<file path="src/rtl/alu_pipe_mul_if.sv">
// Handshake bus for the EXE-stage ALU: operation input, result output and busy status.
interface alu_pipe_mul_if #(
  parameter int unsigned WIDTH = 32
);
  logic             in_valid;
  logic             in_ready;
  logic [3:0]       exe_cmd;
  logic [WIDTH-1:0] val1;
  logic [WIDTH-1:0] val2;
  logic [WIDTH-1:0] val3;
  logic             c_in;
  logic             out_valid;
  logic             out_ready;
  logic [WIDTH-1:0] result;
  logic [3:0]       status_bits;
  logic             busy;

  modport master (
    output in_valid, exe_cmd, val1, val2, val3, c_in, out_ready,
    input  in_ready, out_valid, result, status_bits, busy
  );

  modport slave (
    input  in_valid, exe_cmd, val1, val2, val3, c_in, out_ready,
    output in_ready, out_valid, result, status_bits, busy
  );
endinterface

</file>
<file path="src/rtl/alu_pipe_mul.sv">
// EXE-stage ALU with a registered, handshaked output and an optional iterative MUL/MLA unit.
// The multiplier is present only when ALU_PIPE_MUL_EN is defined.
module alu_pipe_mul #(
  parameter int unsigned WIDTH    = 32,
  parameter int unsigned MUL_BITS = 4
) (
  input logic           clk,
  input logic           rst_n,
  alu_pipe_mul_if.slave io
);

  localparam logic [3:0] CmdMov = 4'b0001;
  localparam logic [3:0] CmdMvn = 4'b1001;
  localparam logic [3:0] CmdAdd = 4'b0010;
  localparam logic [3:0] CmdAdc = 4'b0011;
  localparam logic [3:0] CmdSub = 4'b0100;
  localparam logic [3:0] CmdSbc = 4'b0101;
  localparam logic [3:0] CmdAnd = 4'b0110;
  localparam logic [3:0] CmdOrr = 4'b0111;
  localparam logic [3:0] CmdEor = 4'b1000;
`ifdef ALU_PIPE_MUL_EN
  localparam logic [3:0] CmdMul = 4'b1010;
  localparam logic [3:0] CmdMla = 4'b1011;

  localparam int unsigned Iters = WIDTH / MUL_BITS;
  localparam int unsigned CntW  = (Iters > 1) ? $clog2(Iters) : 1;

  typedef enum logic [1:0] {StIdle, StMul, StDone} state_e;
`else
  typedef enum logic [1:0] {StIdle} state_e;
`endif

  state_e           state_q;
  logic             out_valid_q;
  logic [WIDTH-1:0] result_q;
  logic [3:0]       status_q;

  logic             accept;
  logic             is_mul;
  logic [WIDTH-1:0] alu_res;
  logic             alu_c;
  logic             alu_v;
  logic             alu_undef;
  logic [WIDTH:0]   sum;
  logic [3:0]       alu_flags;

  assign io.in_ready = rst_n & (state_q == StIdle) & (~out_valid_q | io.out_ready);
  assign accept      = io.in_valid & io.in_ready;

  // Single-cycle datapath; subtraction uses a + ~b + carry so C is the ARM no-borrow flag.
  always_comb begin
    alu_res   = '0;
    alu_c     = 1'b0;
    alu_v     = 1'b0;
    alu_undef = 1'b0;
    sum       = '0;
    case (io.exe_cmd)
      CmdMov: alu_res = io.val2;
      CmdMvn: alu_res = ~io.val2;
      CmdAdd, CmdAdc: begin
        sum     = {1'b0, io.val1} + {1'b0, io.val2}
                  + {{WIDTH{1'b0}}, (io.exe_cmd == CmdAdc) & io.c_in};
        alu_res = sum[WIDTH-1:0];
        alu_c   = sum[WIDTH];
        alu_v   = (io.val1[WIDTH-1] == io.val2[WIDTH-1]) &
                  (alu_res[WIDTH-1] != io.val1[WIDTH-1]);
      end
      CmdSub, CmdSbc: begin
        sum     = {1'b0, io.val1} + {1'b0, ~io.val2}
                  + {{WIDTH{1'b0}}, (io.exe_cmd == CmdSbc) ? io.c_in : 1'b1};
        alu_res = sum[WIDTH-1:0];
        alu_c   = sum[WIDTH];
        alu_v   = (io.val1[WIDTH-1] != io.val2[WIDTH-1]) &
                  (alu_res[WIDTH-1] != io.val1[WIDTH-1]);
      end
      CmdAnd: alu_res = io.val1 & io.val2;
      CmdOrr: alu_res = io.val1 | io.val2;
      CmdEor: alu_res = io.val1 ^ io.val2;
      default: alu_undef = 1'b1;
    endcase
    alu_flags = alu_undef ? 4'b0100 : {alu_res[WIDTH-1], alu_res == '0, alu_c, alu_v};
  end

`ifdef ALU_PIPE_MUL_EN
  logic [WIDTH-1:0] acc_q;
  logic [WIDTH-1:0] mcand_q;
  logic [WIDTH-1:0] mplier_q;
  logic [CntW-1:0]  cnt_q;
  logic             busy_q;
  logic [WIDTH-1:0] pp;

  assign is_mul  = (io.exe_cmd == CmdMul) | (io.exe_cmd == CmdMla);
  assign pp      = mcand_q * WIDTH'(mplier_q[MUL_BITS-1:0]);
  assign io.busy = busy_q;
`else
  assign is_mul  = 1'b0;
  assign io.busy = 1'b0;
`endif

  always_ff @(posedge clk or negedge rst_n) begin
    if (!rst_n) begin
      state_q     <= StIdle;
      out_valid_q <= 1'b0;
      result_q    <= '0;
      status_q    <= '0;
`ifdef ALU_PIPE_MUL_EN
      acc_q       <= '0;
      mcand_q     <= '0;
      mplier_q    <= '0;
      cnt_q       <= '0;
      busy_q      <= 1'b0;
`endif
    end else begin
      if (out_valid_q && io.out_ready) begin
        out_valid_q <= 1'b0;
      end
      unique case (state_q)
        StIdle: begin
          if (accept && !is_mul) begin
            result_q    <= alu_res;
            status_q    <= alu_flags;
            out_valid_q <= 1'b1;
          end
`ifdef ALU_PIPE_MUL_EN
          if (accept && is_mul) begin
            acc_q    <= (io.exe_cmd == CmdMla) ? io.val3 : '0;
            mcand_q  <= io.val1;
            mplier_q <= io.val2;
            cnt_q    <= CntW'(Iters - 1);
            busy_q   <= 1'b1;
            state_q  <= StMul;
          end
`endif
        end
`ifdef ALU_PIPE_MUL_EN
        StMul: begin
          acc_q    <= acc_q + pp;
          mcand_q  <= mcand_q << MUL_BITS;
          mplier_q <= mplier_q >> MUL_BITS;
          cnt_q    <= cnt_q - 1'b1;
          if (cnt_q == '0) begin
            busy_q  <= 1'b0;
            state_q <= StDone;
          end
        end
        StDone: begin
          // Wait for a free output slot so a stalled earlier result is never overwritten.
          if (!out_valid_q || io.out_ready) begin
            result_q    <= acc_q;
            status_q    <= {acc_q[WIDTH-1], acc_q == '0, 2'b00};
            out_valid_q <= 1'b1;
            state_q     <= StIdle;
          end
        end
`endif
        default: state_q <= StIdle;
      endcase
    end
  end

  assign io.out_valid   = out_valid_q;
  assign io.result      = result_q;
  assign io.status_bits = status_q;

endmodule

</file>
<file path="src/flat_wrapper.sv">
// flat-port wrapper written by rule: the top's interface ports become plain ports
module alu_pipe_mul_flat 
#(
  parameter int unsigned WIDTH    = 32,
  parameter int unsigned MUL_BITS = 4
)
  (clk, rst_n, io_in_valid, io_exe_cmd, io_val1, io_val2, io_val3, io_c_in, io_out_ready, io_in_ready, io_out_valid, io_result, io_status_bits, io_busy);
  alu_pipe_mul_if #(.WIDTH(WIDTH)) io_i ();
  input logic clk;
  input logic rst_n;
  input wire logic [$bits(io_i.in_valid)-1:0] io_in_valid;
  input wire logic [$bits(io_i.exe_cmd)-1:0] io_exe_cmd;
  input wire logic [$bits(io_i.val1)-1:0] io_val1;
  input wire logic [$bits(io_i.val2)-1:0] io_val2;
  input wire logic [$bits(io_i.val3)-1:0] io_val3;
  input wire logic [$bits(io_i.c_in)-1:0] io_c_in;
  input wire logic [$bits(io_i.out_ready)-1:0] io_out_ready;
  output wire logic [$bits(io_i.in_ready)-1:0] io_in_ready;
  output wire logic [$bits(io_i.out_valid)-1:0] io_out_valid;
  output wire logic [$bits(io_i.result)-1:0] io_result;
  output wire logic [$bits(io_i.status_bits)-1:0] io_status_bits;
  output wire logic [$bits(io_i.busy)-1:0] io_busy;
  assign io_i.in_valid = io_in_valid;
  assign io_i.exe_cmd = io_exe_cmd;
  assign io_i.val1 = io_val1;
  assign io_i.val2 = io_val2;
  assign io_i.val3 = io_val3;
  assign io_i.c_in = io_c_in;
  assign io_i.out_ready = io_out_ready;
  assign io_in_ready = io_i.in_ready;
  assign io_out_valid = io_i.out_valid;
  assign io_result = io_i.result;
  assign io_status_bits = io_i.status_bits;
  assign io_busy = io_i.busy;
  alu_pipe_mul #(.WIDTH(WIDTH), .MUL_BITS(MUL_BITS)) u_core (.clk(clk), .rst_n(rst_n), .io(io_i));
endmodule
</file>
<file path="config.mk">
export PLATFORM = asap7
export DESIGN_NAME = alu_pipe_mul_flat
export DESIGN_NICKNAME = d
export VERILOG_FILES = /design/src/rtl/alu_pipe_mul_if.sv /design/src/rtl/alu_pipe_mul.sv /design/src/flat_wrapper.sv
export SDC_FILE = /design/constraint.sdc
export NUM_CORES = 1
export LEC_CHECK = 0
export ABC_AREA = 1
export BUFFER_PORTS_ARGS = -buffer_cell BUFx2_ASAP7_75t_R
export CAP_MARGIN = 20
export CORE_UTILIZATION = 47
export CORNER = WC
export CTS_CLUSTER_SIZE = 8
export DETAILED_ROUTE_END_ITERATION = 8
export GPL_TIMING_DRIVEN = 0
export PLACE_DENSITY = 0.67
export SYNTH_ARGS = -nofsm -noshare
export SYNTH_HDL_FRONTEND = slang
export SYNTH_SLANG_ARGS = --single-unit
</file>
<file path="constraint.sdc">
# times in ps, capacitances in fF
create_clock -name clk -period 2200 [get_ports clk]
set_clock_uncertainty 20 [all_clocks]
set_input_delay 0 -clock clk [delete_from_list [all_inputs] [get_ports clk]]
set_output_delay 0 -clock clk [all_outputs]
set_load 1 [all_outputs]
</file>
==> flow_summary.ini, run 1 <==
[floorplanning]
num_io_pins = 144
die_area_um2 = 354
die_h_um = 18.8
start_util = 0.482
core_area_um2 = 276
fp-row-count = 61
fp.dieW_um = 18.8

[timing]
max_freq_mhz = 1120
setup_viol = 0
hold_viol = 0
final.min_clock_period_ps = 896
finalWorstSetupSlack_ps = 1304
rsz0062_at_grt = false
drv_slew = 0
worst_pin_slew_ps = 238
relSlewSlack = 0.256
setup_tns_ps = 0
min_period_over_period = 0.407

[worst_setup_path]
cp.arrival_ps = 926
cpPeakStageDelay_ps = 76
crit_path_end_kind = flip-flop
critical-path-slowest-cell = NOR2x1
cp_max_fo = 10
worst_ep_required_time_ps = 2230
path_cells = BUFx2 > NOR2x1 > AND2x2 > BUFx6f > BUFx3 > AND3x1 > FAx1 > INVx1 > FAx1 > INVx1 > NAND3x1 > NOR2x1 > NOR2x1 > OR2x2 > AOI21x1 > NOR2x1 > XOR2x2 > OAI21x1 > NOR2x1 > NAND2x1 > NOR2x1 > NAND3x1 > OAI21x1
critPathLaunchType = primary input
critPathKind = in -> reg
cpMostUsedCell = NOR2x1
rr_worst_depth = 14

[place]
post-dp-hpwl_um = 2990
gp_congestion = 0.615
pre_cts_slack_ps = 1221
io_buffers = 95

[global_routing]
grt_pass1_wl_um = 5290
overflow = 0
grt_use_total = 0.117
grt_pass1_vias = 9958
grt_max_degree = 37

[clock_tree]
cts_setup_buffers = 0
htree_levels = 2
cts.repair.resized = 0
clk_path_buf_depth = 2
cts_tree = built
cts_root_buf = BUFx4
clk_latency_ps = 79
clkSlewWorstSetupHoldPaths_ps = 31
clock-sinks = 36
numCtsBuffers = 5

[finish]
register_area_um2 = 13.6
fin_nets = 1532
multi_input_comb_area_um2 = 106
drive_above_1_share = 0.298
syn_to_final_growth_pct = 10.3
nFillCells = 1701
num_antenna_cells = 0

[routing]
ant_nets = 0
vias = 11100
wl_m2_um = 1400
wl_m4_um = 398
wire_per_inst_um = 2.26
wl_um = 3490
drt_iter0_markers = 193
viasPerCell = 7.19
dr.pass1.iters = 4
m3_wirelength_um = 1610
drc_errors = 0

[yosys]
synth_commonest_cells = INVx1, NOR2x1, NAND2x1, OAI21x1, AOI21x1
syn_area_per_cell_um2 = 0.104
synth_top_area_cell = OAI21x1
synth_area_um2 = 133
synthCells = 1275
netlist-cell-type-count = 48
synthArstFlopShare = 1.00
synth_top_area_frac = 0.113
synthFlopType = DFFASRHQNx1
synth.yosys.seq_area_share = 0.103
netlist_top_cells_area = OAI21x1, DFFASRHQNx1, NOR2x1, NAND2x1, AOI21x1
synth_warnings = 1
synth.most_common_cell = INVx1
synth_seq_cells = 36

[power]
p_leak_nw = 1530
ir_drop_v = 0.000261
powerDensity_mw_per_mm2 = 643

[min_path]
worstHoldPathCells = 6
min_path_type = in -> reg

[run]
drv_cap = 0

[outcome]
status = finished clean
-- metrics by stage --
stage          hold slack, ps  area, um^2  std cells  total power, mW  utilization
2_1_floorplan           -48.2         134       1310           0.0709            -
3_3_place_gp           -0.854         145       1527           0.0835        0.525
6_report                 4.78         146       1546           0.0942        0.531
5_1_grt                  8.38         146       1546           0.0979        0.531
3_5_place_dp           -0.248         145       1527           0.0841        0.525
4_1_cts                  3.12         146       1546           0.0941        0.531
-- placed cells by master, fill, tap and decap left out, drive strengths merged, types with 7 or more instances in the layout --
cell type / instances
MAJ: 11
XOR2: 31
NAND3: 27
BUF: 155
AO221: 11
DFFASRHQN: 36
OA21: 37
NOR2: 167
AO21: 104
TIEHI: 36
OR3: 10
NAND2: 157
AND3: 15
OAI21: 129
NOR3: 13
AOI21: 103
XNOR2: 19
OA211: 9
OR2: 7
AND2: 108
INV: 210
-- report_power, final --
part / switching, mW / leakage [nW] / internal [mW] / total (mW)
clock network: 0.00477 / 13.4 / 0.00508 / 0.00986
logic: 0.0397 / 1430 / 0.0268 / 0.0679
registers: 0.000852 / 77.8 / 0.0154 / 0.0164
total: 0.0453 / 1530 / 0.0473 / 0.0942
-- final timing paths --
check | from | endpoint | slack (ps)
min in group asynchronous | rst_n | u_core.io.result[3]$_DFFE_PN0P_ | 16
hold / removal | io_val2[25] | u_core.io.result[25]$_DFFE_PN0P_ | 5
hold reg to reg | u_core.io.status_bits[1]$_DFFE_PN0P_ | u_core.io.status_bits[1]$_DFFE_PN0P_ | 65
max in group asynchronous | rst_n | u_core.io.result[24]$_DFFE_PN0P_ | 2086
setup / recovery | io_exe_cmd[3] | u_core.io.status_bits[2]$_DFFE_PN0P_ | 1304
setup reg to reg | u_core.io.out_valid$_DFFE_PN0P_ | u_core.io.status_bits[2]$_DFFE_PN0P_ | 1600
-- area by class of cell --
type | instances | share of cell area
tie | 37 | 0.0110
inverter | 210 | 0.0654
buffer | 41 | 0.0253
sequential | 36 | 0.0932
clock buffer | 8 | 0.00567
timing repair buffer | 106 | 0.0528
multi-input combinational | 986 | 0.722
tap | 122 | 0.0243
-- flip-flops by register name (all words and copies together), names as in the netlist --
register               count
u_core.io.result          31
u_core.io.out_valid        1
u_core.io.status_bits      4
-- cells by family (layout without fill, tap and decap cells) --
family	after synthesis	in the layout	share of synthesized area
other	2	37	0.000659
XOR/XNOR	50	50	0.0610
buffers and inverters	251	365	0.100
flip-flops	36	36	0.103
AND/OR/NAND/NOR	506	506	0.372
AO/OA/AOI/OAI	415	415	0.346
adder cells (fa/ha/maj)	15	15	0.0170
-- routing by layer --
layer,track usage,up-vias,part of all wire
M7,0,-,0
M6,0,0,0.00057
M5,0.0194,2,0.020
M4,0.0217,70,0.11
M3,0.230,647,0.46
M2,0.297,6026,0.40
M1,-,4370,-
-- worst max-delay path: cells and delay by family --
kind | cells | cell delay [ps]
simple gates | 12 | 474
buf+inv | 5 | 216
fa+ha+maj | 2 | 102
compound gates | 3 | 74
xor+xnor | 1 | 52
-- what timing repair did --
| item | CTS | global route |
|---|---|---|
| hold buffers | 11 | 0 |
| hold endpoints to repair | 39 | 0 |
| setup endpoints to repair | 0 | 0 |
(Power assumes the default switching activity.)
==> run 2, diff against run 1 <==
==> constraint.sdc (replaced) <==
# times in ps, capacitances in fF
create_clock -name clk -period 903 [get_ports clk]
set_clock_uncertainty 20 [all_clocks]
set_input_delay 0 -clock clk [delete_from_list [all_inputs] [get_ports clk]]
set_output_delay 0 -clock clk [all_outputs]
set_load 1 [all_outputs]
==> run 2 against run 1 <==
Clock power increased by 140%; combinational power increased by 140%; core utilization increased by 0.053 points; global-route usage unchanged; critical endpoint unchanged; largest power group unchanged; highest routed layer is now M5.
==> flow_summary.ini, run 2 (synthesized netlist as in run 1, its figures left out) <==
[outcome]
status = finished clean

[timing]
drv_slew = 0
relSlewSlack = 0.256
rsz0062_at_grt = false
max_freq_mhz = 1140
min_period_over_period = 0.975
final.min_clock_period_ps = 881
worst_pin_slew_ps = 238
setup_viol = 0
hold_viol = 0
setup_tns_ps = 0

[power]
powerDensity_mw_per_mm2 = 1550
seq_power_share = 0.175
ir_drop_v = 0.000634
p_leak_nw = 1530
clkPwrFrac = 0.106
fin_total_pwr_mw = 0.227
comb_power_share = 0.719
netSwitchingPower_mw = 0.110
p_int_mw = 0.115
p_sw_frac = 0.486

[min_path]
min_path_type = in -> reg
worstHoldPathCells = 6

[worst_setup_path]
worst_ep_required_time_ps = 933
cp.arrival_ps = 911
crit_path_end_kind = flip-flop
critPathLaunchType = primary input
cp_max_fo = 10
rr_worst_depth = 14
critPathKind = in -> reg

[clock_tree]
clk_latency_ps = 79
cts_root_buf = BUFx4
htree_levels = 2
clkSlewWorstSetupHoldPaths_ps = 31
cts_tree = built
clock-sinks = 36
clk_path_buf_depth = 2
cts.repair.resized = 0
numCtsBuffers = 5

[global_routing]
grt_use_total = 0.117
grt_max_degree = 37
overflow = 0
grt_pass1_vias = 9958
grt_pass1_wl_um = 5290

[routing]
ant_nets = 0
dr.pass1.iters = 4
viasPerCell = 7.13
drc_errors = 0
vias = 11000
wl_um = 3490
wire_per_inst_um = 2.25
drt_iter0_markers = 174

[finish]
multi_input_comb_area_um2 = 106
nFillCells = 1698
final_common_cell = INVx1
layout_common_cells = INVx1, NOR2x1, NAND2x1, BUFx2, OAI21x1
register_area_um2 = 13.6
largest_register_ff_count = 31
drive_above_1_share = 0.299
syn_to_final_growth_pct = 10.4
fin_cells = 1548
num_antenna_cells = 0
fin_nets = 1534
finish.utilization = 0.532

[floorplanning]
start_util = 0.482
num_io_pins = 144
core_area_um2 = 276
fp.dieW_um = 18.8
die_h_um = 18.8
fp-row-count = 61
die_area_um2 = 354

[place]
io_buffers = 95
gp_congestion = 0.615
place_inst = 1527
post-dp-hpwl_um = 2990

[run]
drv_cap = 0
-- run 2: power by group through the flow --
stage               sequential (mW)  combinational (mW)  clock [mW]
floorplan                    0.0403               0.130           0
global placement             0.0405               0.161           0
detailed placement           0.0406               0.162           0
CTS                          0.0398               0.163      0.0241
global route                 0.0401               0.171      0.0251
finish                       0.0398               0.164      0.0241
-- run 2: final cells by class --
type	instances	share of cell area
inverter	210	0.0653
buffer	41	0.0253
sequential	36	0.0931
multi-input combinational	986	0.722
timing repair buffer	108	0.0537
tie	37	0.0110
tap	122	0.0243
clock buffer	8	0.00567
-- run 2: critical path: stages --
cell and delay, ps:
BUFx2 33, NOR2x1 76, AND2x2 67, BUFx6f 45
BUFx3 62, AND3x1 58, FAx1 43, INVx1 37
FAx1 47, INVx1 37, NAND3x1 29, NOR2x1 40
NOR2x1 32, OR2x2 52, AOI21x1 35, NOR2x1 25
XOR2x2 52, OAI21x1 20, NOR2x1 35, NAND2x1 22
NOR2x1 21, NAND3x1 17, OAI21x1 20
-- run 2: metrics by stage --
stage	hold WS [ps]	setup WS, ps	cell area (um^2)
floorplan	-48.2	70.8	134
global placement	-0.854	-73.4	145
detailed placement	-0.248	-76.1	145
CTS	3.12	10.6	146
global route	8.38	0.0503	147
finish	4.49	22.1	147
-- run 2: what timing repair did --
action / in CTS / in global routing
hold buffers: 11 / 0
setup buffers: 0 / 2
setup endpoints to repair: 0 / 1
endpoints found under the hold margin: 39 / 0
-- run 2: layer usage --
metal / global-route usage / vias to the layer above / wire length (um)
M7: 0 / - / 0
M6: 0 / 0 / 0
M5: 0.0194 / 0 / 68
M4: 0.0217 / 58 / 399
M3: 0.230 / 624 / 1620
M2: 0.297 / 5988 / 1410
M1: - / 4373 / -
-- run 2: path summary, 6_finish.rpt --
check,slack [ps],to,start
worst max-delay path,22,u_core.io.status_bits[2]$_DFFE_PN0P_,io_exe_cmd[3]
worst min-delay path,4,u_core.io.result[25]$_DFFE_PN0P_,io_val2[25]
worst max register to register,304,u_core.io.status_bits[2]$_DFFE_PN0P_,u_core.io.out_valid$_DFFE_PN0P_
worst min register to register,65,u_core.io.status_bits[1]$_DFFE_PN0P_,u_core.io.status_bits[1]$_DFFE_PN0P_
max in group asynchronous,789,u_core.io.result[24]$_DFFE_PN0P_,rst_n
min in group asynchronous,15,u_core.io.result[3]$_DFFE_PN0P_,rst_n
==> run 3, diff against run 2 <==
--- a/config.mk
+++ b/config.mk
@@ -8,12 +8,12 @@
 export ABC_AREA = 1
 export BUFFER_PORTS_ARGS = -buffer_cell BUFx2_ASAP7_75t_R
 export CAP_MARGIN = 20
-export CORE_UTILIZATION = 47
+export CORE_UTILIZATION = 55
 export CORNER = WC
 export CTS_CLUSTER_SIZE = 8
 export DETAILED_ROUTE_END_ITERATION = 8
 export GPL_TIMING_DRIVEN = 0
-export PLACE_DENSITY = 0.67
+export PLACE_DENSITY = 0.76
 export SYNTH_ARGS = -nofsm -noshare
 export SYNTH_HDL_FRONTEND = slang
 export SYNTH_SLANG_ARGS = --single-unit
==> run 3 against run 2 <==
Wire length fell by 4.2%; hold slack got worse by 2.6 ps; fmax rose by 0.60%; sequential power barely moved; critical path depth did not move; die area fell by 13%; cell count fell by 0.52%; non-clock buffer count did not move; critical endpoint unchanged; critical path type unchanged; worst setup slack improved by 5.3 ps.
==> flow_summary.ini, run 3 (synthesized netlist as in run 1, its figures left out) <==
[routing]
vias = 11200
viasPerCell = 7.28
ant_nets = 0
dr.pass1.iters = 4
drt_iter0_markers = 198
wl_m4_um = 499
wl_um = 3340
drc_errors = 0
wl_m2_um = 1210
wire_per_inst_um = 2.17
m3_wirelength_um = 1580

[timing]
min_period_over_period = 0.970
relSlewSlack = 0.252
drv_slew = 0
final.min_clock_period_ps = 876
worst_pin_slew_ps = 239
whs_ps = 1.92
setup_tns_ps = 0
max_freq_mhz = 1140
finalWorstSetupSlack_ps = 27.4
rsz0062_at_grt = false
setup_viol = 0
hold_viol = 0

[worst_setup_path]
rrSetupSlack_ps = 318
r2r_start = u_core.io.out_valid$_DFFE_PN0P_
worst_ep_required_time_ps = 934
critPathLaunchType = primary input
r2r_end = u_core.io.status_bits[2]$_DFFE_PN0P_
rr_worst_depth = 14
cp_max_fo = 10
cp.arrival_ps = 906
crit_path_end_kind = flip-flop
critPathKind = in -> reg

[finish]
stdcell_area_um2 = 147
multi_input_comb_area_um2 = 106
layout_common_cells = INVx1, NOR2x1, NAND2x1, OAI21x1, BUFx2
finish.utilization = 0.615
fin_cells = 1540
final_common_cell = INVx1
syn_to_final_growth_pct = 10.4
num_antenna_cells = 0
largest_register_ff_count = 31
fin_nets = 1534
nFillCells = 1485
drive_above_1_share = 0.300
register_area_um2 = 13.6

[clock_tree]
htree_levels = 2
clkSlewWorstSetupHoldPaths_ps = 32
clk_path_buf_depth = 2
numCtsBuffers = 5
clock-sinks = 36
clk_latency_ps = 78
cts_root_buf = BUFx4
cts_tree = built

[min_path]
worstHoldPathCells = 7
holdPathEnd = u_core.io.result[2]$_DFFE_PN0P_
min_path_type = in -> reg
min-delay-start = io_val2[2]

[global_routing]
overflow = 0
grt_max_degree = 37
grt_pass1_vias = 10000
grt_pass1_wl_um = 5140
grt_use_total = 0.133

[floorplanning]
die_area_um2 = 308
num_io_pins = 144
fp.dieW_um = 17.5
fp-row-count = 57
start_util = 0.557
core_area_um2 = 239
die_h_um = 17.5

[place]
pre_cts_slack_ps = -76.6
gp_congestion = 0.623
place_inst = 1519
io_buffers = 95
post-dp-hpwl_um = 2870
placed_cell_area_um2 = 145

[power]
fin_total_pwr_mw = 0.233
powerDensity_mw_per_mm2 = 1580
p_leak_nw = 1540
ir_drop_v = 0.00113

[run]
drv_cap = 0

[outcome]
status = finished clean
-- run 3: changes by cell type in the layout (fill, tap and decap cells not counted) --
cell,change
BUFx10,+2
BUFx2,-2
NOR2x1,-1
NOR2x2,+1
-- run 3: timing repair --
| action | 4_1_cts | 5_1_grt |
|---|---|---|
| setup buffers | 0 | 1 |
| endpoints found under the setup margin | 0 | 1 |
| resized for setup | 0 | 1 |
| hold buffers | 12 | 0 |
| endpoints found under the hold margin | 39 | 0 |
-- run 3: report_power, final --
group	switching (mW)	internal (mW)	leakage, nW	total (mW)
Clock	0.0116	0.0179	20.0	0.0296
Sequential	0.00207	0.0376	77.8	0.0398
Combinational	0.0963	0.0654	1440	0.163
Total	0.110	0.121	1540	0.233
-- run 3: layer usage --
metal	vias up	part of all wire	global-route usage
M4	55	0.15	0.0269
M5	0	0.016	0.0171
M1	4372	-	-
M2	6016	0.36	0.333
M3	761	0.47	0.265
M6	0	0	0
M7	-	0	0
-- run 3: worst max-delay path by stage --
stage | slack (ps) | endpoint | from
detailed placement | -77 | u_core.io.status_bits[2]$_DFFE_PN0P_ | io_exe_cmd[2]
floorplan | 71 | u_core.io.status_bits[2]$_DFFE_PN0P_ | io_exe_cmd[3]
CTS | 11 | u_core.io.status_bits[2]$_DFFE_PN0P_ | io_exe_cmd[3]
global placement | -69 | u_core.io.status_bits[2]$_DFFE_PN0P_ | io_exe_cmd[3]
global route | 8 | u_core.io.status_bits[2]$_DFFE_PN0P_ | io_exe_cmd[2]
finish | 27 | u_core.io.status_bits[2]$_DFFE_PN0P_ | io_exe_cmd[2]
-- run 3: final cells by class --
cell class / count / area share
Timing Repair Buffer: 108 / 0.0537
Tap cell: 114 / 0.0227
Multi-Input combinational cell: 986 / 0.722
Clock buffer: 8 / 0.00745
Tie cell: 37 / 0.0110
Buffer: 41 / 0.0252
Sequential cell: 36 / 0.0930
Inverter: 210 / 0.0653
-- run 3: worst max-delay path, stage by stage --
cell and delay, ps:
BUFx2 35, NOR2x2 43, AND2x2 52, BUFx6f 41, BUFx3 57, AND3x1 39, FAx1 54, INVx1 40
FAx1 76, INVx1 47, NAND3x1 52, NOR2x1 45, NOR2x1 30, OR2x2 46, AOI21x1 27, AOI21x1 37
AND2x2 44, NOR2x2 17, NOR2x1 34, NAND3x2 24, NOR2x2 18, NAND3x1 18, OAI21x1 20
